### src/rtl/forney.sv
// Forney error-magnitude evaluator for RS(255,247), t = 4, GF(2^8) with field polynomial 0x11D.
// Emits one (location, magnitude) pulse every 9 cycles, after a 4-cycle omega build.
module forney (
  input  logic       clk,
  input  logic       rst,
  input  logic       start,
  input  logic [2:0] error_num,
  input  logic [7:0] syn1,
  input  logic [7:0] syn2,
  input  logic [7:0] syn3,
  input  logic [7:0] syn4,
  input  logic [7:0] syn5,
  input  logic [7:0] syn6,
  input  logic [7:0] syn7,
  input  logic [7:0] syn8,
  input  logic [7:0] elp0,
  input  logic [7:0] elp1,
  input  logic [7:0] elp2,
  input  logic [7:0] elp3,
  input  logic [7:0] elp4,
  input  logic [7:0] el1,
  input  logic [7:0] el2,
  input  logic [7:0] el3,
  input  logic [7:0] el4,
  input  logic [7:0] gf_el1,
  input  logic [7:0] gf_el2,
  input  logic [7:0] gf_el3,
  input  logic [7:0] gf_el4,
  output logic       err_valid,
  output logic [7:0] err_loc,
  output logic [7:0] err_mag,
  output logic [1:0] err_idx,
  output logic       busy,
  output logic       done,
  output logic       fail
);

  typedef enum logic [2:0] {S_IDLE, S_OMEGA, S_EVAL, S_INV, S_MUL} state_t;

  function automatic logic [7:0] gf_mul(input logic [7:0] a, input logic [7:0] b);
    logic [7:0] p;
    logic [7:0] aa;
    p  = 8'h00;
    aa = a;
    for (int i = 0; i < 8; i++) begin
      if (b[i]) p = p ^ aa;
      else      p = p;
      aa = aa[7] ? ({aa[6:0], 1'b0} ^ 8'h1D) : {aa[6:0], 1'b0};
    end
    return p;
  endfunction

  state_t     state_q, state_d;
  logic [2:0] cnt_q, cnt_d;
  logic [1:0] idx_q, idx_d;
  logic [2:0] num_q, num_d;
  logic [7:0] syn_q [4];
  logic [7:0] syn_d [4];
  logic [7:0] elp_q [4];
  logic [7:0] elp_d [4];
  logic [7:0] el_q [4];
  logic [7:0] el_d [4];
  logic [7:0] gfe_q [4];
  logic [7:0] gfe_d [4];
  logic [7:0] omega_q [4];
  logic [7:0] omega_d [4];
  logic [7:0] omg_val_q, omg_val_d;
  logic [7:0] sq_q, sq_d;
  logic [7:0] acc_q, acc_d;
  logic       err_valid_q, err_valid_d;
  logic [7:0] err_loc_q, err_loc_d;
  logic [7:0] err_mag_q, err_mag_d;
  logic [1:0] err_idx_q, err_idx_d;
  logic       busy_q, busy_d;
  logic       done_q, done_d;
  logic       fail_q, fail_d;

  logic [7:0] om_s;
  logic [7:0] x_s;
  logic [7:0] omg_s;
  logic [7:0] dp_s;

  // Only S1..S4 and Lambda0..3 contribute to omega0..3 and Lambda'
  logic unused_inputs;
  assign unused_inputs = ^{syn5, syn6, syn7, syn8, elp4};

  always_comb begin
    om_s = 8'h00;
    for (int j = 0; j < 4; j++) begin
      if (j <= int'(cnt_q)) om_s = om_s ^ gf_mul(syn_q[cnt_q[1:0] - 2'(j)], elp_q[j]);
      else                  om_s = om_s;
    end
  end

  assign x_s   = gfe_q[idx_q];
  assign omg_s = gf_mul(gf_mul(gf_mul(omega_q[3], x_s) ^ omega_q[2], x_s) ^ omega_q[1], x_s)
                 ^ omega_q[0];
  assign dp_s  = elp_q[1] ^ gf_mul(elp_q[3], gf_mul(x_s, x_s));

  always_comb begin
    state_d     = state_q;
    cnt_d       = cnt_q;
    idx_d       = idx_q;
    num_d       = num_q;
    syn_d       = syn_q;
    elp_d       = elp_q;
    el_d        = el_q;
    gfe_d       = gfe_q;
    omega_d     = omega_q;
    omg_val_d   = omg_val_q;
    sq_d        = sq_q;
    acc_d       = acc_q;
    err_valid_d = 1'b0;
    err_loc_d   = err_loc_q;
    err_mag_d   = err_mag_q;
    err_idx_d   = err_idx_q;
    busy_d      = busy_q;
    done_d      = 1'b0;
    fail_d      = fail_q;
    if (start) begin
      syn_d = '{syn1, syn2, syn3, syn4};
      elp_d = '{elp0, elp1, elp2, elp3};
      el_d  = '{el1, el2, el3, el4};
      gfe_d = '{gf_el1, gf_el2, gf_el3, gf_el4};
      num_d = error_num;
      cnt_d = 3'd0;
      idx_d = 2'd0;
      if (error_num == 3'd0 || error_num > 3'd4) begin
        state_d = S_IDLE;
        done_d  = 1'b1;
        fail_d  = (error_num > 3'd4);
        busy_d  = 1'b0;
      end else begin
        state_d = S_OMEGA;
        fail_d  = 1'b0;
        busy_d  = 1'b1;
      end
    end else begin
      case (state_q)
        S_IDLE: begin
          state_d = S_IDLE;
        end
        S_OMEGA: begin
          omega_d[cnt_q[1:0]] = om_s;
          if (cnt_q == 3'd3) begin
            state_d = S_EVAL;
            cnt_d   = 3'd0;
          end else begin
            cnt_d = cnt_q + 3'd1;
          end
        end
        S_EVAL: begin
          omg_val_d = omg_s;
          sq_d      = gf_mul(dp_s, dp_s);
          acc_d     = 8'h01;
          cnt_d     = 3'd0;
          if (dp_s == 8'h00) begin
            state_d = S_IDLE;
            done_d  = 1'b1;
            fail_d  = 1'b1;
            busy_d  = 1'b0;
          end else begin
            state_d = S_INV;
          end
        end
        // Seven square-and-multiply steps accumulate d^(2+4+...+128) = d^254 = 1/d
        S_INV: begin
          acc_d = gf_mul(acc_q, sq_q);
          sq_d  = gf_mul(sq_q, sq_q);
          if (cnt_q == 3'd6) begin
            state_d = S_MUL;
            cnt_d   = 3'd0;
          end else begin
            cnt_d = cnt_q + 3'd1;
          end
        end
        S_MUL: begin
          err_mag_d   = gf_mul(omg_val_q, acc_q);
          err_loc_d   = el_q[idx_q];
          err_idx_d   = idx_q;
          err_valid_d = 1'b1;
          if (({1'b0, idx_q} + 3'd1) == num_q) begin
            state_d = S_IDLE;
            done_d  = 1'b1;
            busy_d  = 1'b0;
          end else begin
            state_d = S_EVAL;
            idx_d   = idx_q + 2'd1;
          end
        end
        default: begin
          state_d = S_IDLE;
          busy_d  = 1'b0;
        end
      endcase
    end
  end

  always_ff @(posedge clk) begin
    if (rst) begin
      state_q     <= S_IDLE;
      cnt_q       <= 3'd0;
      idx_q       <= 2'd0;
      num_q       <= 3'd0;
      for (int i = 0; i < 4; i++) begin
        syn_q[i]   <= 8'h00;
        elp_q[i]   <= 8'h00;
        el_q[i]    <= 8'h00;
        gfe_q[i]   <= 8'h00;
        omega_q[i] <= 8'h00;
      end
      omg_val_q   <= 8'h00;
      sq_q        <= 8'h00;
      acc_q       <= 8'h00;
      err_valid_q <= 1'b0;
      err_loc_q   <= 8'h00;
      err_mag_q   <= 8'h00;
      err_idx_q   <= 2'd0;
      busy_q      <= 1'b0;
      done_q      <= 1'b0;
      fail_q      <= 1'b0;
    end else begin
      state_q     <= state_d;
      cnt_q       <= cnt_d;
      idx_q       <= idx_d;
      num_q       <= num_d;
      syn_q       <= syn_d;
      elp_q       <= elp_d;
      el_q        <= el_d;
      gfe_q       <= gfe_d;
      omega_q     <= omega_d;
      omg_val_q   <= omg_val_d;
      sq_q        <= sq_d;
      acc_q       <= acc_d;
      err_valid_q <= err_valid_d;
      err_loc_q   <= err_loc_d;
      err_mag_q   <= err_mag_d;
      err_idx_q   <= err_idx_d;
      busy_q      <= busy_d;
      done_q      <= done_d;
      fail_q      <= fail_d;
    end
  end

  assign err_valid = err_valid_q;
  assign err_loc   = err_loc_q;
  assign err_mag   = err_mag_q;
  assign err_idx   = err_idx_q;
  assign busy      = busy_q;
  assign done      = done_q;
  assign fail      = fail_q;

endmodule

### config.mk
export PLATFORM = ihp-sg13g2
export DESIGN_NAME = forney
export DESIGN_NICKNAME = d
export VERILOG_FILES = /design/src/rtl/forney.sv
export SDC_FILE = /design/constraint.sdc
export NUM_CORES = 1
export LEC_CHECK = 0
export BUFFER_PORTS_ARGS = -buffer_cell sg13g2_buf_2
export CAP_MARGIN = 20
export CORE_ASPECT_RATIO = 0.9
export CORE_MARGIN = 25
export CORE_UTILIZATION = 31
export CTS_CLUSTER_DIAMETER = 40
export DETAILED_ROUTE_END_ITERATION = 10
export PLACE_DENSITY_LB_ADDON = 0.15
export SYNTH_ARGS = -nofsm -noshare
export SYNTH_HDL_FRONTEND = slang
export SYNTH_SLANG_ARGS = --single-unit
### constraint.sdc
create_clock -name clk -period 5.3 [get_ports clk]
set_input_delay 0 -clock clk [delete_from_list [all_inputs] [get_ports clk]]
set_output_delay 0 -clock clk [all_outputs]
set_load 0.01 [all_outputs]
; ---- After elaboration in Yosys (flattened, before gate mapping)
; Cells that the tools add are included.
[totals]
register_bits = 217
mem_bits_ro = 0
ramBits = 0
mem_count = 0
latchBits = 0
[classes]
bitwise = 196
n_eq_ne = 12
n_mul = 0
n_reduce_logical = 19
n_addsub = 6
shifts = 0
mux = 326
magnitude_cmp = 10
n_div = 0
[op_table]
columns = op, n
row1 = two-way mux 8 bit, 200
row2 = XOR 8 bit, 98
row3 = two-way mux 5 bit, 91
row4 = inverter 4 bit, 91
row5 = binary-select mux 8 bit (select 2 bit), 6
row6 = bitwise mux 32 bit, 1
row7 = case mux 8 bit (2 select lines), 2
row8 = demux 8 bit (select 2 bit), 1
row9 = "greater-or-equal comparator 3 bit, second input constant", 5
row10 = two-way mux 3 bit, 5
row11 = inverter 2 -> 3 bit, 5
row12 = two-way mux 1 bit, 14
row13 = AND reduction 2 bit, 7
row14 = "inequality test 3 bit, second input constant", 4
row15 = case mux 3 bit (4 select lines), 1
row16 = "equality test 3 x 2 -> 1 bit, second input constant", 3
row17 = case mux 3 bit (3 select lines), 1
row18 = logical NOT 8 bit, 1
row19 = "equality test 3 bit, second input constant", 2
row20 = "<= comparator 2 x 3 -> 1 bit, first input constant", 2
row21 = logical NOT 3 bit, 2
row22 = nonzero test 2 bit, 3
row23 = two-way mux 2 bit, 2
row24 = "subtractor 2 bit, second input constant", 2
row25 = 19 further kinds, 20

; ---- Logic depth before layout (Yosys ltp)
; Gate-level depths: netlist (run 1).
[logic_depth]
depth_word = 66
depth_mapped = 30
depth_no_buf = 22

; ---- Worst setup path before layout (run 1)
; No wires, ideal clock.
[synth_path]
path_kind = register to register
startpoint = register idx_q[0]
endpoint = register omg_val_q[5]
t_arrival_ns = 3.498
slack_ns = 1.678
setup_time_ns = 0.124
period_less_slack_ns = 3.622
stages_incl_launch_ff = 28
cell_sequence = dfrbpq_1 buf_8 buf_8 mux4_1 buf_2 buf_8 mux2_1 nand2_1 o21ai_1 xnor2_1 xnor2_1 xor2_1 xnor2_1 xor2_1 nand2_1 xnor2_1 xnor2_1 buf_8 xnor2_1 xnor2_1 xnor2_1 nand2_2 xnor2_1 xnor2_1 xnor2_1 xnor2_1 nand2_2 a21oi_2
[synth_via]
elab_chain_len = 52
[synth_lines]
columns = item, line_no
row1 = from (decl), 55  ; logic [1:0] idx_q, idx_d;
row2 = from (signal assigned), 225  ; idx_q <= idx_d;
row3 = inverter 2 -> 3 bit (implied by the code) (*), 95  ; assign x_s = gfe_q[idx_q];
row4 = binary-select mux 8 bit (select 2 bit) (*), 95
row5 = two-way mux 8 bit (implied by the code) (*) (2 in series), 95
row6 = two-way mux 8 bit, 46  ; if (b[i]) p = p ^ aa;
row7 = XOR 8 bit, 46
row8 = two-way mux 8 bit, 46
row9 = XOR 8 bit, 46
row10 = two-way mux 8 bit, 46
row11 = [... 35 more ...], -
row12 = two-way mux 8 bit, 46
row13 = XOR 8 bit, 46
row14 = two-way mux 8 bit, 46
row15 = XOR 8 bit, 46
row16 = two-way mux 8 bit, 46
row17 = XOR 8 bit, 46
row18 = two-way mux 8 bit (*), 46
row19 = XOR 8 bit (*), 97  ; ^ omega_q[0];
row20 = to (signal assigned), 232  ; omg_val_q <= omg_val_d;
row21 = to (decl), 67  ; logic [7:0] omg_val_q, omg_val_d;
; Every way passes the cells marked *; elsewhere a longest branch is shown, timed or not. The select of a mux whose other input is x is not followed.
; A chain may end at the register's enable or synchronous reset.

; ---- Worst setup path after layout (run 1)
; Ends and elaborated chain as after synthesis.

==> qor.txt, run 1 <==
slew margin rel.: 80.0%
Final Wtd Congestion: 0.487
Worst Clk Skew: 0.0491 ns
crit-path max cell delay: 0.38 ns
Critical Path RT: 5.51 ns
critical path capture point type: flop
sequential area share after synthesis: 25.3%
TNS Setup: 0 ns
pre-CTS setup slack: 0.695 ns
startpoint types: flop
Yosys top cell by area: dfrbpq_1
area of the mapped netlist: 42,000 um2
later-pin clock latency in the skew report: 0.34 ns
cells after synthesis: 3,186
CTS buffer count: 79
Crit Path Max Fanout: 8
total wire length: 99.7 mm
Die Y: 399 um
post-CTS sizing: 0
fraction of the mapped netlist area in simple logic gates: 22.9%
largest net degree at the start of global routing: 17
total track usage: 7.41%
WL/cell: 26.4 um
Fin Hold WS: 0.209 ns
TritonCTS clock tree: done
Syn. warnings: 1
Power Dens Cells: 128 nW/um2
DP Cell Count: 3,516
R2R Setup Slk: 0.74 ns
ANT nets after route: 0
commonest cells in the netlist: nand2_1, xnor2_1, buf_1
first-pass GRT wire length: 153 mm
Detailed Route Iter0 Violations: 897
slowest cell on the critical path: dfrbpq_1
Leak: 5400 nW
fin crit period: 4.56 ns
Crit path max-delay family: XOR/XNOR gates
area share of xor/xnor cells in the synthesized design: 27.9%
ranking of synthesized cells by area: dfrbpq_1, xnor2_1, nand2_1, xor2_1, a21oi_1
failing checks: fanout limit
vias per cell: 5.54
antenna violations before repair: 0
Starting Density: 31.5%
Worst Path Arrival: 4.77 ns
final routed DRC violation total: 0
Synth Flop Type: dfrbpq_1
DR vias: 20,900
max-slew violation count: 0
share of layout cells above drive strength 1: 7.21%
htree depth: 4
post-layout util: 38.0%
clk root buf: buf_16
Syn-to-layout area delta: 20.6%
crit path launch: idx_q[0]
design area: 50,600 um2
Peak VDD IR: 6.38 mV
CP Cell Sequence: buf_2 -> mux4_1 -> nand2_2 -> and3_1 -> o21ai_1 -> a221oi_1 -> nor4_2 -> xnor2_1 -> xnor2_1 -> nand2_1 -> xnor2_1 -> xnor2_1 -> xnor2_1 -> xnor2_1 -> xnor2_1 -> xnor2_1 -> nand2_2 -> xnor2_1 -> xnor2_1 -> xnor2_1 -> xnor2_1 -> nand2_2 -> a21oi_2
Hold Crit Depth: 4
final cycle utilization of the critical path: 86.1%
core area: 133,000 um2
FMAX: 219 MHz
final setup vio count: 0
mux cell area share after synthesis: 5.87%
Avg Inst Size Synth: 13.2 um2
Hold Path Sink: elp_q[23]
Layout Cells excl Fill: 3,774
tap cells: 0
hold-fix buffers at CTS: 143
outcome: complete, but fails checks
Detailed Routing Iterations Pass 1: 4
max-capacitance violation count: 0
Placed Area: 44,300 um2
Rows: 91
crit-path most repeated cell: xnor2_1
#FFs+latches synth: 217
Worst Slack Setup Final: 0.736 ns
# IOs: 196
IO buf count: 155
max-fanout violation count: 1
gr ovfl total: 0
Die Width: 438 um
RR Endpoint: omg_val_q[5]
Nets: 3,915
CP Class: reg2reg
Clock Path Buffers: 3
FF-to-FF Start: idx_q[0]
Ant. Diodes: 0
vias in the first global route: 22,300
Synth top area share: 25.3%
Clock transition at path regs: 0.02 ns
post-synthesis compound-gate area fraction: 11.1%
worst path buffer plus inverter count: 1
post-synth cell types: 38
endpoints failing hold: 0
count leader, synth: nand2_1
total chip power: 6.48 mW
FF-to-FF path depth: 23
HP Class: in2reg
main combinational cell family by area after synthesis: XOR/XNOR gates
Hold Crit Start: elp1[7]
Worst-Margin Slew: 0.500 ns
Post-DP HPWL: 79.7 mm
RSZ-0062 raised after global routing: false
post-CTS setup buffer count: 0
die area: 175,000 um2
CTS Sinks: 217
## kinds of logic (layout without fill, tap and decap cells)
family,count (synthesis),count (layout)
buffers and inverters,360,732
other,1,217
muxes,117,117
and+or+nand+nor,1213,1213
AOI/OAI and AO/OA,473,473
DFF,217,217
xor gates and xnor gates,805,805
## metal layers
metal | vias to the layer above | global-route usage [%] | wire (um)
Metal1 | 11300 | - | -
Metal2 | 9371 | 17.3 | 52000
Metal3 | 199 | 12.7 | 46400
Metal4 | 2 | 0.0428 | 1370
Metal5 | - | 0 | 3
## worst reg2reg max path: stages (launching register included)
cell	delay (ns)
dfrbpq_1	0.38
buf_2	0.25
mux4_1	0.33
nand2_2	0.12
and3_1	0.12
o21ai_1	0.14
a221oi_1	0.13
nor4_2	0.32
xnor2_1	0.31
xnor2_1	0.32
nand2_1	0.12
xnor2_1	0.11
xnor2_1	0.12
xnor2_1	0.17
xnor2_1	0.25
xnor2_1	0.27
xnor2_1	0.30
nand2_2	0.10
xnor2_1	0.10
xnor2_1	0.11
xnor2_1	0.12
xnor2_1	0.12
nand2_2	0.07
a21oi_2	0.07
## power breakdown
| group | switching, mW | internal [mW] |
|---|---|---|
| Clock | 0.796 | 2.29 |
| Combinational | 0.594 | 0.467 |
| Sequential | 0.0383 | 2.29 |
## final cells by class
type | count | area, um2
inverter | 44 | 247
timing repair buffer | 574 | 5760
clock buffer | 85 | 3770
clock inverter | 29 | 181
fill | 8685 | 82500
multi-input combinational | 2608 | 28400
sequential | 217 | 10600
tie | 217 | 1570
## cell usage in the layout (no fill, tap or decap), drive strengths merged
cell type / count
nand2: 708
xnor2: 639
buf: 515
a21oi: 253
dfrbpq: 217
tiehi: 217
xor2: 166
nand2b: 164
nor2: 157
dlygate4sd3: 144
mux2: 100
o21ai: 97
a22oi: 82
inv: 73
nand3: 42
nor3: 36
nor2b: 27
and2: 22
a21o: 21
a221oi: 20
mux4: 17
or2: 13
and3: 11
nand3b: 9
nor4: 7
or3: 6
nand4: 6
and4: 3
or4: 2
## how the worst max path moves through the flow
| stage | to | cells after the start |
|---|---|---|
| floorplan | omg_val_q[5] | 27 |
| global placement | omg_val_q[5] | 23 |
| detailed placement | omg_val_q[5] | 24 |
| CTS | omg_val_q[5] | 24 |
| global route | omg_val_q[5] | 23 |
| finish | omg_val_q[5] | 23 |
## registers in the layout, summed over array words and instances (netlist names), 8 cells and up
register   cells
acc_q          8
el_q          32
elp_q         32
err_loc        8
err_mag        8
gfe_q         32
omega_q       32
omg_val_q      8
sq_q           8
syn_q         32
Note: power is estimated with default switching activity, not from simulation.
==> run 2: changes to the inputs <==
--- a/config.mk
+++ b/config.mk
@@ -5,6 +5,7 @@
 export SDC_FILE = /design/constraint.sdc
 export NUM_CORES = 1
 export LEC_CHECK = 0
+export ABC_AREA = 1
 export BUFFER_PORTS_ARGS = -buffer_cell sg13g2_buf_2
 export CAP_MARGIN = 20
 export CORE_ASPECT_RATIO = 0.9
==> qor.txt, run 2 <==
Die Y: 402 um (+0.85%)
Synth Flop Type: dfrbpq_1
clk root buf: buf_16
sequential power share: 29.5% (-6.5 points)
antenna violations before repair: 0 (unchanged)
Worst Path Arrival: 4.60 ns (-0.17 ns)
Syn-to-layout area delta: 18.9%
vias per cell: 5.39 (-2.7%)
final setup vio count: 0 (unchanged)
FF+latch area: 10,600 um2 (unchanged)
HP Class: in2reg
Clock Path Buffers: 3 (unchanged)
Critical Path RT: 5.48 ns (-0.03 ns)
slew margin rel.: 80.2% (+0.14 points)
Synth top area share: 24.9% (-0.49 points)
CTS Sinks: 217 (unchanged)
FMAX: 226 MHz (+3.3%)
Worst Clk Skew: 0.0416 ns (-0.00754 ns)
critical path capture point type: flop
final cycle utilization of the critical path: 83.4% (-2.7 points)
WL/cell: 24.9 um (-5.7%)
Die Width: 442 um (+0.86%)
vias in the first global route: 23,400 (+5.2%)
# IOs: 196 (unchanged)
switch share: 29.1% (+7.0 points)
endpoints failing hold: 0 (unchanged)
sequential area share after synthesis: 24.9% (-0.49 points)
Detailed Routing Iterations Pass 1: 4 (unchanged)
commonest cells in the netlist: nand2_1, xnor2_1, nor2_1
DR vias: 22,200 (+6.3%)
crit-path most repeated cell: nand2_1
Starting Density: 31.5% (-0.048 points)
slowest cell on the critical path: dfrbpq_1
Crit Path Max Fanout: 8 (unchanged)
RSZ-0062 raised after global routing: false
later-pin clock latency in the skew report: 0.34 ns (about the same)
internal power: 5.67 mW (+12%)
die area: 178,000 um2 (+1.7%)
max-slew violation count: 0 (unchanged)
total track usage: 7.50% (+0.084 points)
Nets: 4,262 (+8.9%)
post-synth cell types: 34 (-11%)
#FFs+latches synth: 217 (unchanged)
Leak: 5530 nW (+2.5%)
largest net degree at the start of global routing: 17 (unchanged)
core area: 136,000 um2 (+2.1%)
combinational share of power: 31.9% (+16 points)
Worst-Margin Slew: 0.497 ns (-0.00342 ns)
Rows: 92 (+1.1%)
Clock transition at path regs: 0.02 ns (about the same)
total chip power: 8.00 mW (+23%)
first-pass GRT wire length: 157 mm (+2.8%)
outcome: complete, but fails checks
Final Wtd Congestion: 0.525 (+7.8%)
Ant. Diodes: 0 (unchanged)
count leader, synth: nand2_1
max-fanout violation count: 1 (unchanged)
cells after synthesis: 3,544 (+11%)
final routed DRC violation total: 0 (unchanged)
Syn. warnings: 1 (unchanged)
Clock power frac: 38.6% (-9.0 points)
IO buf count: 155 (unchanged)
CTS buffer count: 74 (-6.3%)
area of the mapped netlist: 42,800 um2 (+1.9%)
crit-path max cell delay: 0.32 ns (-0.06 ns)
total wire length: 103 mm (+2.9%)
Detailed Route Iter0 Violations: 842 (-6.1%)
fin crit period: 4.42 ns (-0.144 ns)
Power Dens Cells: 157 nW/um2 (+23%)
startpoint types: flop
Post-DP HPWL: 83.2 mm (+4.5%)
max-capacitance violation count: 0 (unchanged)
Multi-input gate area: 28,000 um2 (-1.5%)
htree depth: 4 (unchanged)
gr ovfl total: 0 (unchanged)
TritonCTS clock tree: done
Avg Inst Size Synth: 12.1 um2 (-8.4%)
Peak VDD IR: 30.3 mV (+380%)
TNS Setup: 0 ns (unchanged)
ANT nets after route: 0 (unchanged)
failing checks: fanout limit
most frequent cells in the layout: nand2_1, xnor2_1, nor2_1
commonest non-fill, non-tap cell in the layout: nand2_1
CP Class: reg2reg
Yosys top cell by area: dfrbpq_1
P_sw: 2.33 mW (+63%)
share of layout cells above drive strength 1: 8.42% (+1.2 points)
tap cells: 0 (unchanged)
ranking of synthesized cells by area: dfrbpq_1, xnor2_1, nand2_1, nor2_1, o21ai_1
Filler cells: 9,056 (+4.3%)
[run 2: cell types whose count changed in the layout (fill, tap and decap cells not counted), moves of 72 or more]
cell,change
nor2_1,+294
inv_1,+227
o21ai_1,+198
nand2b_1,-116
mux2_1,-94
nand3_1,+89
nand2_2,+72
[run 2: per-layer routing]
metal / track usage [%] / wire, um
Metal2: 16.7 / 51000
Metal4: 0.0189 / 1080
Metal5: 0 / 0
Metal3: 13.5 / 50600
[run 2: stage by stage]
| step | hold slack, ns | util [%] | std cells | setup WS (ns) | cell area [um2] |
|---|---|---|---|---|---|
| finish | 0.207 | 37.4 | 4122 | 0.880 | 50800 |
| detailed placement | 0.172 | 32.9 | 3879 | 0.861 | 44700 |
| global placement | 0.172 | 32.9 | 3879 | 0.907 | 44700 |
| global route | 0.0506 | 37.4 | 4122 | 0.171 | 50800 |
| CTS | 0.0150 | 37.4 | 4121 | 0.805 | 50800 |
| floorplan | 0.104 | - | 3760 | 2.21 | 44300 |
[run 2: power groups by stage]
| stage | logic (mW) | registers [mW] | clock network [mW] |
|---|---|---|---|
| 2_1_floorplan | 2.01 | 2.35 | 0 |
| 3_3_place_gp | 2.48 | 2.37 | 0 |
| 3_5_place_dp | 2.49 | 2.37 | 0 |
| 4_1_cts | 2.56 | 2.36 | 3.12 |
| 5_1_grt | 2.85 | 2.36 | 3.22 |
| 6_report | 2.55 | 2.36 | 3.09 |
[run 2: final cells by class]
type                            instances  area share (%)
Multi-Input combinational cell       2795            55.0
Sequential cell                       217            20.9
Timing Repair Buffer                  502            10.1
Clock buffer                           85            7.41
Inverter                              281            3.12
Tie cell                              217            3.10
Clock inverter                         25           0.321
[run 2: cells by family (layout without fill, tap and decap cells)]
logic type | after synthesis | count (layout) | synth area share (%)
flip-flops | 217 | 217 | 24.9
multiplexers | 6 | 6 | 0.255
other | 1 | 217 | 0.0170
buffers and inverters | 531 | 893 | 9.69
AND/OR/NAND/NOR | 1409 | 1409 | 25.6
XOR/XNOR | 791 | 791 | 26.8
AO/OA/AOI/OAI | 589 | 589 | 12.8
[run 2: timing repair]
item                                   in CTS  in global routing
setup buffers                               0                  0
endpoints found under the hold margin     136                  1
hold buffers                              132                  1
resized for setup                           0                  0
[run 2: path summary, 6_finish.rpt]
kind / startpoint / endpoint / slack (ns) / depth (start not counted)
max: idx_q[1] / omg_val_q[4] / 0.88 / 35
min: el2[0] / el_q[16] / 0.21 / 4
max reg2reg: idx_q[1] / omg_val_q[4] / 0.88 / 35
min reg2reg: err_idx[1] / err_idx[1] / 0.29 / 2
[run 2: worst max-delay path: cells and delay by family (launching register included)]
family | cells | cell delay (ns)
xor+xnor | 3 | 0.55
compound gates | 2 | 0.12
simple gates | 26 | 2.63
flops | 1 | 0.32
buf+inv | 4 | 0.59
==> run 3: changes to the inputs <==
==> constraint.sdc (replaced) <==
create_clock -name clk -period 4.55 [get_ports clk]
set_input_delay 0 -clock clk [delete_from_list [all_inputs] [get_ports clk]]
set_output_delay 0 -clock clk [all_outputs]
set_load 0.01 [all_outputs]
==> qor.txt, run 3 (synthesis gave the netlist of run 2 again) <==
outcome: complete, but fails checks
failing checks: fanout limit
core area: 136,000 um2 (unchanged)
CP Depth: 29 (-17%)
Detailed Route Iter0 Violations: 753 (-11%)
Multi-input gate area: 28,000 um2 (+0.12%)
FF-to-FF Start: idx_q[0]
Syn-to-layout area delta: 19.9%
gr ovfl total: 0 (unchanged)
IO buf count: 155 (unchanged)
crit-path most repeated cell: xnor2_1
worst path buffer plus inverter count: 6 (+2)
Clock Path Buffers: 3 (unchanged)
Starting Density: 31.5% (unchanged)
Crit Path Max Fanout: 8 (unchanged)
switch share: 29.1% (about the same)
FF+latch area: 10,600 um2 (about the same)
first-pass GRT wire length: 156 mm (-0.68%)
share of layout cells above drive strength 1: 9.16% (+0.74 points)
Worst-Margin Slew: 0.502 ns (+0.00533 ns)
startpoint types: flop
P_sw: 2.75 mW (+18%)
Rows: 92 (unchanged)
CP Capture Point: sq_q[4]
htree depth: 4 (unchanged)
tap cells: 0 (unchanged)
combinational share of power: 31.6% (-0.3 points)
internal power: 6.69 mW (+18%)
Clock power frac: 39.4% (+0.8 points)
largest net degree at the start of global routing: 17 (unchanged)
fin crit period: 3.95 ns (-0.468 ns)
slowest cell on the critical path: xnor2_1
Critical Path RT: 4.74 ns (-0.74 ns)
Worst Path Arrival: 4.15 ns (-0.45 ns)
crit path launch: idx_q[0]
Power Dens Cells: 184 nW/um2 (+17%)
Worst Clk Skew: 0.0496 ns (+0.00800 ns)
final routed DRC violation total: 0 (unchanged)
HP Class: in2reg
Die Y: 402 um (unchanged)
Leak: 5510 nW (-0.33%)
commonest non-fill, non-tap cell in the layout: nand2_1
DR vias: 22,300 (+0.31%)
die area: 178,000 um2 (unchanged)
Nets: 4,292 (+0.70%)
WL/cell: 24.7 um (-0.72%)
total track usage: 7.47% (-0.028 points)
total wire length: 103 mm (+0.22%)
max-slew violation count: 0 (unchanged)
TNS Setup: 0 ns (unchanged)
antenna violations before repair: 0 (unchanged)
Crit path max-delay family: XOR/XNOR gates
vias in the first global route: 23,300 (-0.56%)
R2R Setup Slk: 0.60 ns (-0.28 ns)
CTS buffer count: 77 (+4.1%)
final cycle utilization of the critical path: 86.9% (+3.5 points)
Clock transition at path regs: 0.02 ns (about the same)
later-pin clock latency in the skew report: 0.34 ns (about the same)
Final Wtd Congestion: 0.531 (+1.1%)
Die Width: 442 um (unchanged)
max-capacitance violation count: 0 (unchanged)
critical path capture point type: flop
Filler cells: 9,021 (-0.39%)
vias per cell: 5.35 (-0.63%)
Detailed Routing Iterations Pass 1: 5 (+1)
FMAX: 253 MHz (+12%)
slew margin rel.: 80.0% (-0.21 points)
CP Class: reg2reg
Peak VDD IR: 6.37 mV (-79%)
CTS Sinks: 217 (unchanged)
ANT nets after route: 0 (unchanged)
FF-to-FF path depth: 29 (-17%)
final setup vio count: 0 (unchanged)
sequential power share: 29.0% (-0.5 points)
endpoints failing hold: 0 (unchanged)
Ant. Diodes: 0 (unchanged)
crit-path max cell delay: 0.30 ns (-0.02 ns)
DP Cell Count: 3,895 (+0.41%)
clk root buf: buf_16
Post-DP HPWL: 83.7 mm (+0.55%)
# IOs: 196 (unchanged)
Layout Cells excl Fill: 4,161 (+0.95%)
RR Endpoint: sq_q[4]
TritonCTS clock tree: done
RSZ-0062 raised after global routing: false
max-fanout violation count: 1 (unchanged)
most frequent cells in the layout: nand2_1, xnor2_1, nor2_1
-- run 3: changes by cell type in the layout (fill, tap and decap cells not counted), moves of 6 or more --
cell | before | now
buf_1 | 213 | 229
nand2_2 | 77 | 85
nand2_1 | 659 | 651
inv_2 | 11 | 20
buf_2 | 156 | 164
buf_8 | 4 | 10
-- run 3: worst min-delay path by stage --
stage | start | endpoint | slack [ns] | cells past startpoint
CTS | start | el_q[20] | 0.05 | 3
detailed placement | el2[0] | el_q[16] | 0.17 | 3
global route | gf_el1[5] | gfe_q[29] | 0.01 | 4
floorplan | el4[0] | el_q[0] | 0.10 | 2
finish | error_num[2] | busy | 0.14 | 5
global placement | el2[2] | el_q[18] | 0.17 | 3
-- run 3: cell type report --
type                       count  area share (%)
multi-input combinational   2795            54.6
sequential                   217            20.7
timing repair buffer         529            10.5
clock buffer                  89            7.53
inverter                     281            3.09
tie                          217            3.07
clock inverter                33           0.435
-- run 3: repair_timing --
action | in CTS | in global routing
hold buffers | 132 | 1
endpoints found under the hold margin | 131 | 5
setup endpoints to repair | 0 | 11
resized for setup | 0 | 15
setup buffers | 0 | 11
-- run 3: worst min-delay path: stages --
cell and delay (ns):
buf_2 0.09, inv_1 0.05, a21oi_1 0.18, a21oi_1 0.07, nor2_1 0.03
-- run 3: layer usage --
layer | vias to the layer above | wire [um] | track usage [%] | share of wire (%)
Metal5 | - | 50 | 0 | 0.049
Metal4 | 2 | 1140 | 0 | 1.1
Metal3 | 179 | 51200 | 13.7 | 50
Metal1 | 12200 | - | - | -
Metal2 | 9910 | 50500 | 16.4 | 49
-- run 3: power by group through the flow --
| stage | clock network (mW) | registers, mW | logic (mW) |
|---|---|---|---|
| after CTS | 3.76 | 2.75 | 2.98 |
| final | 3.72 | 2.74 | 2.99 |
| after detailed placement | 0 | 2.76 | 2.90 |
| after floorplan | 0 | 2.73 | 2.34 |
| after global routing | 3.88 | 2.75 | 3.35 |
| after global placement | 0 | 2.76 | 2.89 |
-- run 3: per-stage QoR --
step / hold WS [ns] / util [%] / cell area [um2] / setup slack (ns) / power [mW]
2_1_floorplan: 0.104 / - / 44300 / 1.46 / 5.07
3_3_place_gp: 0.172 / 33.0 / 44900 / 0.403 / 5.65
3_5_place_dp: 0.173 / 33.0 / 44900 / 0.385 / 5.66
4_1_cts: 0.0491 / 37.6 / 51100 / 0.326 / 9.48
5_1_grt: 0.0136 / 37.7 / 51300 / 0.00764 / 9.98
6_report: 0.141 / 37.7 / 51300 / 0.598 / 9.45
